### src/rtl/fetch_pkg.sv
// Shared types and constants for the instruction-fetch stage.
// Latency: n/a (declarations only).
// Backpressure: n/a.
package fetch_pkg;

  typedef enum logic [1:0] {
    S_IDLE,
    S_REQ,
    S_WAIT,
    S_HOLD
  } fetch_state_e;

  localparam logic [31:0] NOP_INSTR = 32'h0000_0013;  // addi x0,x0,0
  localparam logic [31:0] PC_STEP   = 32'd4;

endpackage

### src/rtl/if_id_reg.sv
// IF/ID pipeline register: flush > stall > load > bubble.
// Latency: 1 cycle from load_i to valid_o.
// Backpressure: stall_i freezes every field; flush_i overrides stall_i.
// Ports:
//   clk, rst_n          - clock, async active-low reset
//   flush_i/stall_i     - hazard controls
//   load_i/instr_i/pc_i - new instruction to capture
//   valid_o/instr_o/pc_o/pc_plus4_o - registered IF/ID contents
module if_id_reg #(
  parameter logic [31:0] NOP_INSTR = fetch_pkg::NOP_INSTR
) (
  input  logic        clk,
  input  logic        rst_n,
  input  logic        flush_i,
  input  logic        stall_i,
  input  logic        load_i,
  input  logic [31:0] instr_i,
  input  logic [31:0] pc_i,
  output logic        valid_o,
  output logic [31:0] instr_o,
  output logic [31:0] pc_o,
  output logic [31:0] pc_plus4_o
);
  import fetch_pkg::*;

  logic        valid_q;
  logic [31:0] instr_q;
  logic [31:0] pc_q;

  always_ff @(posedge clk or negedge rst_n) begin
    if (!rst_n) begin
      valid_q <= 1'b0;
      instr_q <= NOP_INSTR;
      pc_q    <= '0;
    end else if (flush_i) begin
      // PC fields are left alone on a flush; only the payload is squashed.
      valid_q <= 1'b0;
      instr_q <= NOP_INSTR;
    end else if (stall_i) begin
      valid_q <= valid_q;
    end else if (load_i) begin
      valid_q <= 1'b1;
      instr_q <= instr_i;
      pc_q    <= pc_i;
    end else begin
      valid_q <= 1'b0;
      instr_q <= NOP_INSTR;
    end
  end

  assign valid_o    = valid_q;
  assign instr_o    = instr_q;
  assign pc_o       = pc_q;
  assign pc_plus4_o = pc_q + PC_STEP;

endmodule

### src/rtl/fetch_stage.sv
// Instruction fetch: PC, single-outstanding imem request FSM, IF/ID register.
// Latency: request cycle n, response n+1, IF/ID valid n+2 (1 instr / 2 cycles).
// Backpressure: waits on imem_req_ready_in; stall_in parks a response in a hold buffer.
// Ports:
//   clk, rst_n                        - clock, async active-low reset
//   stall_in, flush_in                - hazard unit controls
//   redirect_valid_in/redirect_pc_in  - EX branch/jump target
//   imem_req_*                        - request channel (valid/ready)
//   imem_rsp_*                        - response channel (valid only)
//   ID_*                              - IF/ID register outputs
module fetch_stage #(
  parameter logic [31:0] RESET_PC  = 32'h0000_0000,
  parameter logic [31:0] NOP_INSTR = fetch_pkg::NOP_INSTR
) (
  input  logic        clk,
  input  logic        rst_n,
  input  logic        stall_in,
  input  logic        flush_in,
  input  logic        redirect_valid_in,
  input  logic [31:0] redirect_pc_in,
  output logic        imem_req_valid_out,
  output logic [31:0] imem_req_addr_out,
  input  logic        imem_req_ready_in,
  input  logic        imem_rsp_valid_in,
  input  logic [31:0] imem_rsp_data_in,
  output logic        ID_valid_out,
  output logic [31:0] ID_instr_out,
  output logic [31:0] ID_pc_out,
  output logic [31:0] ID_pc_plus4_out
);
  import fetch_pkg::*;

  fetch_state_e state_q, state_d;
  logic [31:0]  pc_q, pc_d;
  logic         drop_q, drop_d;
  logic [31:0]  hold_q, hold_d;
  logic         deliver;
  logic [31:0]  deliver_instr;
  logic [31:0]  redir_pc;
  logic         unused_redir_lsbs;

  assign redir_pc          = {redirect_pc_in[31:2], 2'b00};
  assign unused_redir_lsbs = ^redirect_pc_in[1:0];

  always_ff @(posedge clk or negedge rst_n) begin
    if (!rst_n) begin
      state_q <= S_IDLE;
      pc_q    <= RESET_PC;
      drop_q  <= 1'b0;
      hold_q  <= NOP_INSTR;
    end else begin
      state_q <= state_d;
      pc_q    <= pc_d;
      drop_q  <= drop_d;
      hold_q  <= hold_d;
    end
  end

  always_comb begin
    state_d       = state_q;
    pc_d          = pc_q;
    drop_d        = drop_q;
    hold_d        = hold_q;
    deliver       = 1'b0;
    deliver_instr = imem_rsp_data_in;
    unique case (state_q)
      S_IDLE: state_d = S_REQ;
      S_REQ: begin
        // The address may move under an unaccepted request; a redirect racing
        // the handshake leaves a stale response in flight, marked by drop.
        if (redirect_valid_in) pc_d = redir_pc;
        if (imem_req_ready_in) begin
          state_d = S_WAIT;
          if (redirect_valid_in) drop_d = 1'b1;
        end
      end
      S_WAIT: begin
        if (imem_rsp_valid_in) begin
          state_d = S_REQ;
          if (drop_q) begin
            drop_d = 1'b0;
            if (redirect_valid_in) pc_d = redir_pc;
          end else if (redirect_valid_in) begin
            pc_d = redir_pc;
          end else if (!stall_in) begin
            deliver = 1'b1;
            pc_d    = pc_q + PC_STEP;
          end else begin
            hold_d  = imem_rsp_data_in;
            state_d = S_HOLD;
          end
        end else if (redirect_valid_in) begin
          drop_d = 1'b1;
          pc_d   = redir_pc;
        end
      end
      S_HOLD: begin
        if (redirect_valid_in) begin
          pc_d    = redir_pc;
          state_d = S_REQ;
        end else if (!stall_in) begin
          deliver       = 1'b1;
          deliver_instr = hold_q;
          pc_d          = pc_q + PC_STEP;
          state_d       = S_REQ;
        end
      end
      default: state_d = S_IDLE;
    endcase
  end

  assign imem_req_valid_out = (state_q == S_REQ);
  assign imem_req_addr_out  = pc_q;

  // A delivery under flush is squashed in IF/ID but pc has still advanced.
  if_id_reg #(.NOP_INSTR(NOP_INSTR)) u_if_id (
    .clk        (clk),
    .rst_n      (rst_n),
    .flush_i    (flush_in),
    .stall_i    (stall_in),
    .load_i     (deliver),
    .instr_i    (deliver_instr),
    .pc_i       (pc_q),
    .valid_o    (ID_valid_out),
    .instr_o    (ID_instr_out),
    .pc_o       (ID_pc_out),
    .pc_plus4_o (ID_pc_plus4_out)
  );

endmodule

### config.mk
export PLATFORM = ihp-sg13g2
export DESIGN_NAME = fetch_stage
export DESIGN_NICKNAME = d
export VERILOG_FILES = /design/src/rtl/fetch_pkg.sv /design/src/rtl/if_id_reg.sv /design/src/rtl/fetch_stage.sv
export SDC_FILE = /design/constraint.sdc
export NUM_CORES = 1
export LEC_CHECK = 0
export ABC_AREA = 0
export BUFFER_PORTS_ARGS = -buffer_cell sg13g2_buf_2
export CORE_MARGIN = 18
export CORE_UTILIZATION = 40
export DETAILED_ROUTE_END_ITERATION = 8
export SLEW_MARGIN = 10
export SYNTH_ARGS = -nofsm -noshare
export SYNTH_HDL_FRONTEND = slang
export SYNTH_SLANG_ARGS = --single-unit
### constraint.sdc
create_clock -name clk -period 2.2 [get_ports clk]
set_clock_uncertainty 0.05 [all_clocks]
set_input_delay 0.33 -clock clk [delete_from_list [all_inputs] [get_ports clk]]
set_output_delay 0.33 -clock clk [all_outputs]
set_load 0.005 [all_outputs]
==> results of run 1 <==
-- sequential cells by signal (all words and copies together), names as in the netlist --
signal,cells
u_if_id.pc_o,32
state_q,2
drop_q,1
u_if_id.valid_o,1
u_if_id.instr_o,32
hold_q,32
imem_req_addr_out,32
-- cell usage in the layout (no fill, tap or decap), types with 4 or more instances in the layout --
| master | synthesis | routed |
|---|---|---|
| nand4_1 | 18 | 18 |
| nor4_1 | 12 | 11 |
| and4_1 | 5 | 5 |
| a21o_1 | 4 | 4 |
| buf_2 | 4 | 209 |
| dfrbpq_2 | 0 | 7 |
| nand3_1 | 31 | 31 |
| dfrbpq_1 | 132 | 125 |
| nor4_2 | 3 | 4 |
| a21oi_1 | 10 | 10 |
| buf_1 | 39 | 67 |
| a22oi_1 | 36 | 36 |
| a221oi_1 | 20 | 20 |
| nor3_1 | 11 | 11 |
| o21ai_1 | 27 | 27 |
| nor2b_1 | 10 | 10 |
| nor2_1 | 37 | 37 |
| nand2b_1 | 7 | 7 |
| xnor2_1 | 34 | 34 |
| nand2_1 | 46 | 46 |
| buf_8 | 2 | 35 |
| xor2_1 | 8 | 8 |
| or3_1 | 6 | 5 |
| and2_1 | 7 | 7 |
| buf_16 | 0 | 16 |
| mux2_1 | 87 | 87 |
| inv_1 | 61 | 65 |
-- routing by layer --
layer	GRT usage [%]	up-vias	wire length, µm
Metal1	-	3033	-
Metal2	19.8	2592	14100
Metal3	14.7	73	13800
Metal4	0	0	489
Metal5	0	-	0
-- Yosys cell counts (11+ instances only) --
master,count,area (µm²)
inv_1,61,332
a221oi_1,20,290
mux2_1,87,1580
o21ai_1,27,245
nor3_1,11,99.8
nand4_1,18,196
xnor2_1,34,494
nand2_1,46,334
dfrbpq_1,132,6470
nor4_1,12,131
buf_1,39,283
a22oi_1,36,391
nand3_1,31,281
nor2_1,37,269
-- logic make-up (layout without fill, tap and decap cells) --
group | count (synthesis) | in the layout | share of synthesized area, %
multiplexers | 87 | 87 | 12.8
flip-flops | 132 | 132 | 52.6
buffers and inverters | 107 | 394 | 5.80
AO/OA/AOI/OAI | 97 | 97 | 8.68
AND/OR/NAND/NOR | 203 | 203 | 15.2
XOR/XNOR | 42 | 42 | 4.96
-- what timing repair did --
action                                  in CTS  in global routing
pin swaps                                    1                  4
resized for setup                            1                  9
endpoints found under the setup margin       8                  9
endpoints found under the hold margin        0                  0
setup buffers                                1                  5
-- metrics by stage --
step           TNS (ns)  setup WS, ns  cell area (µm²)  instances  hold slack, ns
4_1_cts               0        0.0482            15900        950          0.0377
3_3_place_gp          0         0.329            14300        896           0.222
5_1_grt        -0.00243      -0.00243            15900        955          0.0452
6_report              0         0.115            15900        955          0.0613
2_1_floorplan         0         0.510            12300        668           0.212
3_5_place_dp          0         0.290            14300        896           0.230
-- power by group through the flow --
stage          logic, W  clock network [W]  registers, W
3_3_place_gp    0.00209                  0       0.00482
6_report        0.00209            0.00302       0.00482
3_5_place_dp    0.00210                  0       0.00484
5_1_grt         0.00231            0.00318       0.00491
4_1_cts         0.00211            0.00305       0.00482
2_1_floorplan   0.00119                  0       0.00465
-- worst paths after layout --
path	startpoint	end
setup / recovery	u_if_id.pc_o[8]$_DFFE_PN0P_	ID_pc_plus4_out[24]
hold / removal	imem_rsp_data_in[4]	hold_q[4]$_DFFE_PN1P_
setup reg to reg	imem_req_addr_out[3]$_DFFE_PN0P_	imem_req_addr_out[31]$_DFFE_PN0P_
hold reg to reg	u_if_id.instr_o[4]$_DFFE_PN1P_	u_if_id.instr_o[4]$_DFFE_PN1P_
max in group asynchronous	rst_n	imem_req_addr_out[15]$_DFFE_PN0P_
min in group asynchronous	rst_n	u_if_id.instr_o[14]$_DFFE_PN0P_
-- worst max-delay path: stages (launching register included) --
cell and delay, ns:
dfrbpq_2 0.20, nand4_1 0.19, or3_2 0.27, nor4_2 0.19, buf_8 0.13, buf_2 0.09, nand2_1 0.06, xnor2_1 0.11
buf_2 0.09
-- area by class of cell --
class                           count  area (µm²)
Sequential cell                   132        6480
Clock buffer                       49        1500
Inverter                           61         332
Multi-Input combinational cell    429        5140
Clock inverter                      4        21.8
Timing Repair Buffer              280        2460
Fill cell                        1698       14400
==> metrics, run 1 <==
Sinks on Clock Net 132; flop-to-flop setup slack 0.65 ns; Tmin final 2.09 ns; Synth Register Bits 132; Slew Limit Fails 0; Die Span X 211 µm; max_cap viols 0; initial DRC count 263; drt drc 0; Total Routing Usage GR 8.48%; worst skew pair latency 0.37 ns; CTS buffer count 49; crit start category register; DR pass1 iterations 4; cell-internal power 0.00754 W; Longest Clk Path Bufs 3; syn_area_per_cell 18.4 µm²; gr ovfl total 0; Tap Cells 0; final hold vios 0; gate count of the mapped netlist 668; Area growth, synth to finish 29.5%; vias in the first global route 5,998; Primary FF master, synth dfrbpq_1; Ys Warns 1; failing checks max-fanout violations; die area 44,700 µm²; switching share of power 24.1%; CTS Root Cell buf_8; largest net degree at the start of global routing 17; Clock Power Share 30.4%; kind of critical path reg2out; DR WL/cell 29.8 µm; Max Freq 480 MHz; DP Wirelength 22,300 µm; CTS clk-pin slew, worst paths 0.02 ns; Final GP Congestion 0.559; Combinational Power Share 21.1%; Hold Path Depth 2; reg2reg path depth 5; Max-slew headroom 80.0%; Synthesized Nets 739; final core utilization 52.4%; max-fanout violation count 1; register area share after synthesis 52.6%; worst-margin pin slew 0.501 ns; hold buffer count at CTS 0; P_sw 0.00239 W; CORE AREA 30,400 µm²; CP endpoint kind output port; Antenna Cells 0; Unique masters post-synth 31; Synth Cell Area 12,300 µm²; first-pass GRT wire length 43,000 µm; port bufs 198; hold crit path type in2reg; Vias/cell 5.97; Layout Nets 1,024; Power Total 0.00993 W; critical path data arrival time 1.71 ns; Flop pwr share 48.5%; final setup violating endpoints 0; num rows 46; Final ANT Viol Nets 0; CTS H-Tree Depth 5; Crit Path Max Fanout 7; Chip Height 211 µm; # IOs 201; Cell Pwr Density 623 nW/µm²; CTS tree built; worst path required time 1.82 ns; initial antenna violation count 0; Static Leak 1010 nW; layout cell share with drive strength beyond 1 28.8%; Starting Density 40.5%; status complete, but fails checks; Period Utilization, post-route 94.8%; via count 5,698; Peak VDD IR 5.17 mV; drt total wl 28,400 µm
Note: power is estimated with default switching activity, not from simulation.
==> inputs of run 2 (changes only) <==
- PLACE_DENSITY: not set -> 0.66
- clock period: 2.2 -> 1.7 ns (I/O delays scaled with it)
==> run 2 against run 1 <==
Compared with the run above: the flow finishes with violations (max-fanout violations, negative setup slack); clock-buffer cell count is the same; setup slack lost 0.27 ns; total power grew 31%; global-route usage grew 0.18 points.
==> metrics, run 2 (same netlist as run 1, synthesis figures left out) <==
commonest non-fill, non-tap cell in the layout buf_2; DR pass1 iterations 4 (unchanged); Tmin final 1.85 ns; drt total wl 29,400 µm (+3.4%); reg2reg path depth 5 (unchanged); final hold vios 0 (unchanged); status complete, but fails checks; RSZ-0062 raised after global routing true; Metal3 wire length 13,900 µm (+1.0%); Die Span X 211 µm (unchanged); max_cap viols 0 (unchanged); CTS H-Tree Depth 5 (unchanged); final worst slack -0.150 ns (-0.265 ns); worst skew pair latency 0.37 ns (about the same); drt drc 0 (unchanged); Total Routing Usage GR 8.65% (+0.18 points); first-pass GRT wire length 44,100 µm (+2.5%); Area growth, synth to finish 33.7%; final core utilization 54.1% (+1.7 points); hold crit path type in2reg; Final ANT Viol Nets 0 (unchanged); grt peak-use layer Metal2; Crit Path Max Fanout 7 (unchanged); Hold Path Depth 3 (+1); Layout Nets 1,069 (+4.4%); vias in the first global route 6,204 (+3.4%); Area after DPL 14,500 µm² (+1.3%); Chip Height 211 µm (unchanged); CTS tree built; Reg-to-Reg Start imem_req_addr_out[5]$_DFFE_PN0P_; final setup violating endpoints 18 (+18); # IOs 201 (unchanged); Slew Limit Fails 0 (unchanged); initial DRC count 352 (+34%); wl on Metal2 15,000 µm (+5.7%); Period Utilization, post-route 109%; grt Metal3 use 14.8% (+0.15 points); Finished Cell Area 16,400 µm² (+3.2%); crit start category register; Max Freq 540 MHz; Longest Clk Path Bufs 3 (unchanged); Vias/cell 5.89 (-1.3%); Final GP Congestion 0.561 (+0.41%); setup_tns -1.74 ns (-1.74 ns); Min Hold Slack 0.0220 ns (-0.0393 ns); worst-margin pin slew 0.354 ns (-0.147 ns); layout cell share with drive strength beyond 1 27.8% (-1.0 points); Sinks on Clock Net 132 (unchanged); Static Leak 992 nW (-2.1%); Tap Cells 0 (unchanged); area of the multi-input gates 5170 µm² (+0.74%); Metal4 wire length 518 µm (+5.9%); CP endpoint kind output port; CTS clk-pin slew, worst paths 0.02 ns (about the same); gr ovfl total 0 (unchanged); Antenna Cells 0 (unchanged); num rows 46 (unchanged); most frequent cells in the layout buf_2 (208), dfrbpq_1 (131), buf_1 (98); Metal2 Track Usage GR 20.4% (+0.61 points); kind of critical path reg2out; flop-to-flop setup slack 0.22 ns (-0.43 ns); Starting Density 40.5% (unchanged); CORE AREA 30,400 µm² (unchanged); placed cell count 919 (+2.6%); critical path data arrival time 1.55 ns (-0.16 ns); via count 5,886 (+3.3%); failing checks max-fanout violations, negative setup slack; DR WL/cell 29.4 µm (-1.2%); port bufs 198 (unchanged); largest net degree at the start of global routing 17 (unchanged); FF-to-FF End imem_req_addr_out[25]$_DFFE_PN0P_; CTS buffer count 49 (unchanged); Cell Pwr Density 790 nW/µm² (+27%); Hold EP imem_req_addr_out[22]$_DFFE_PN0P_; initial antenna violation count 0 (unchanged); Peak VDD IR 25.2 mV (+390%); DP Wirelength 22,900 µm (+2.9%); max-fanout violation count 1 (unchanged); final non-filler cell total 1,000 (+4.7%); sequential cell area 6470 µm² (-0.17%); die area 44,700 µm² (unchanged); CTS Root Cell buf_8; HP Start redirect_pc_in[22]; Max-slew headroom 85.9% (+5.9 points); Metal4 Use GR 0% (unchanged); fill count 1,658 (-2.4%); worst path required time 1.39 ns (-0.43 ns)
[run 2: power by group]
part	total [W]	switching [W]	internal, W
sequential	0.00614	0.000627	0.00551
clock	0.00392	0.00112	0.00279
combinational	0.00294	0.00143	0.00151
[run 2: final cells by class]
class	instances	area share, %
sequential	132	39.3
multi-input combinational	429	31.5
timing repair buffer	325	17.9
clock buffer	49	9.15
inverter	61	2.02
clock inverter	4	0.132
[run 2: what timing repair did]
item	4_1_cts	5_1_grt
setup endpoints to repair	20	21
hold buffers	5	8
gates resized for setup	9	7
hold endpoints to repair	5	8
pin swaps	6	3
setup buffers	11	4
[run 2: per-layer routing]
metal | vias up | part of all wire, %
Metal3 | 103 | 47
Metal2 | 2664 | 51
Metal1 | 3119 | -
Metal4 | 0 | 1.8
Metal5 | - | 0
[run 2: worst max-delay path: stages, from the launching register on]
cell and delay [ns]:
dfrbpq_1 0.18, nand4_1 0.17, or3_1 0.21, nor4_2 0.16, buf_8 0.13, nand4_1 0.13, xnor2_1 0.12, buf_2 0.08
[run 2: how the worst max path moves through the flow]
stage	start	end	slack, ns	depth (start not counted)
after floorplan	u_if_id.pc_o[2]$_DFFE_PN0P_	ID_pc_plus4_out[27]	0.08	7
after global placement	u_if_id.pc_o[9]$_DFFE_PN0P_	ID_pc_plus4_out[21]	0.12	6
after detailed placement	u_if_id.pc_o[9]$_DFFE_PN0P_	ID_pc_plus4_out[21]	0.09	6
after CTS	u_if_id.pc_o[3]$_DFFE_PN0P_	ID_pc_plus4_out[31]	-0.16	7
after global routing	u_if_id.pc_o[5]$_DFFE_PN0P_	ID_pc_plus4_out[31]	-0.31	7
final	u_if_id.pc_o[4]$_DFFE_PN0P_	ID_pc_plus4_out[31]	-0.15	7
[run 2: per-stage QoR]
step	power, W	worst slack, ns
global route	0.0136	-0.307
finish	0.0130	-0.150
floorplan	0.00756	0.0849
detailed placement	0.00906	0.0928
CTS	0.0130	-0.164
global placement	0.00902	0.120
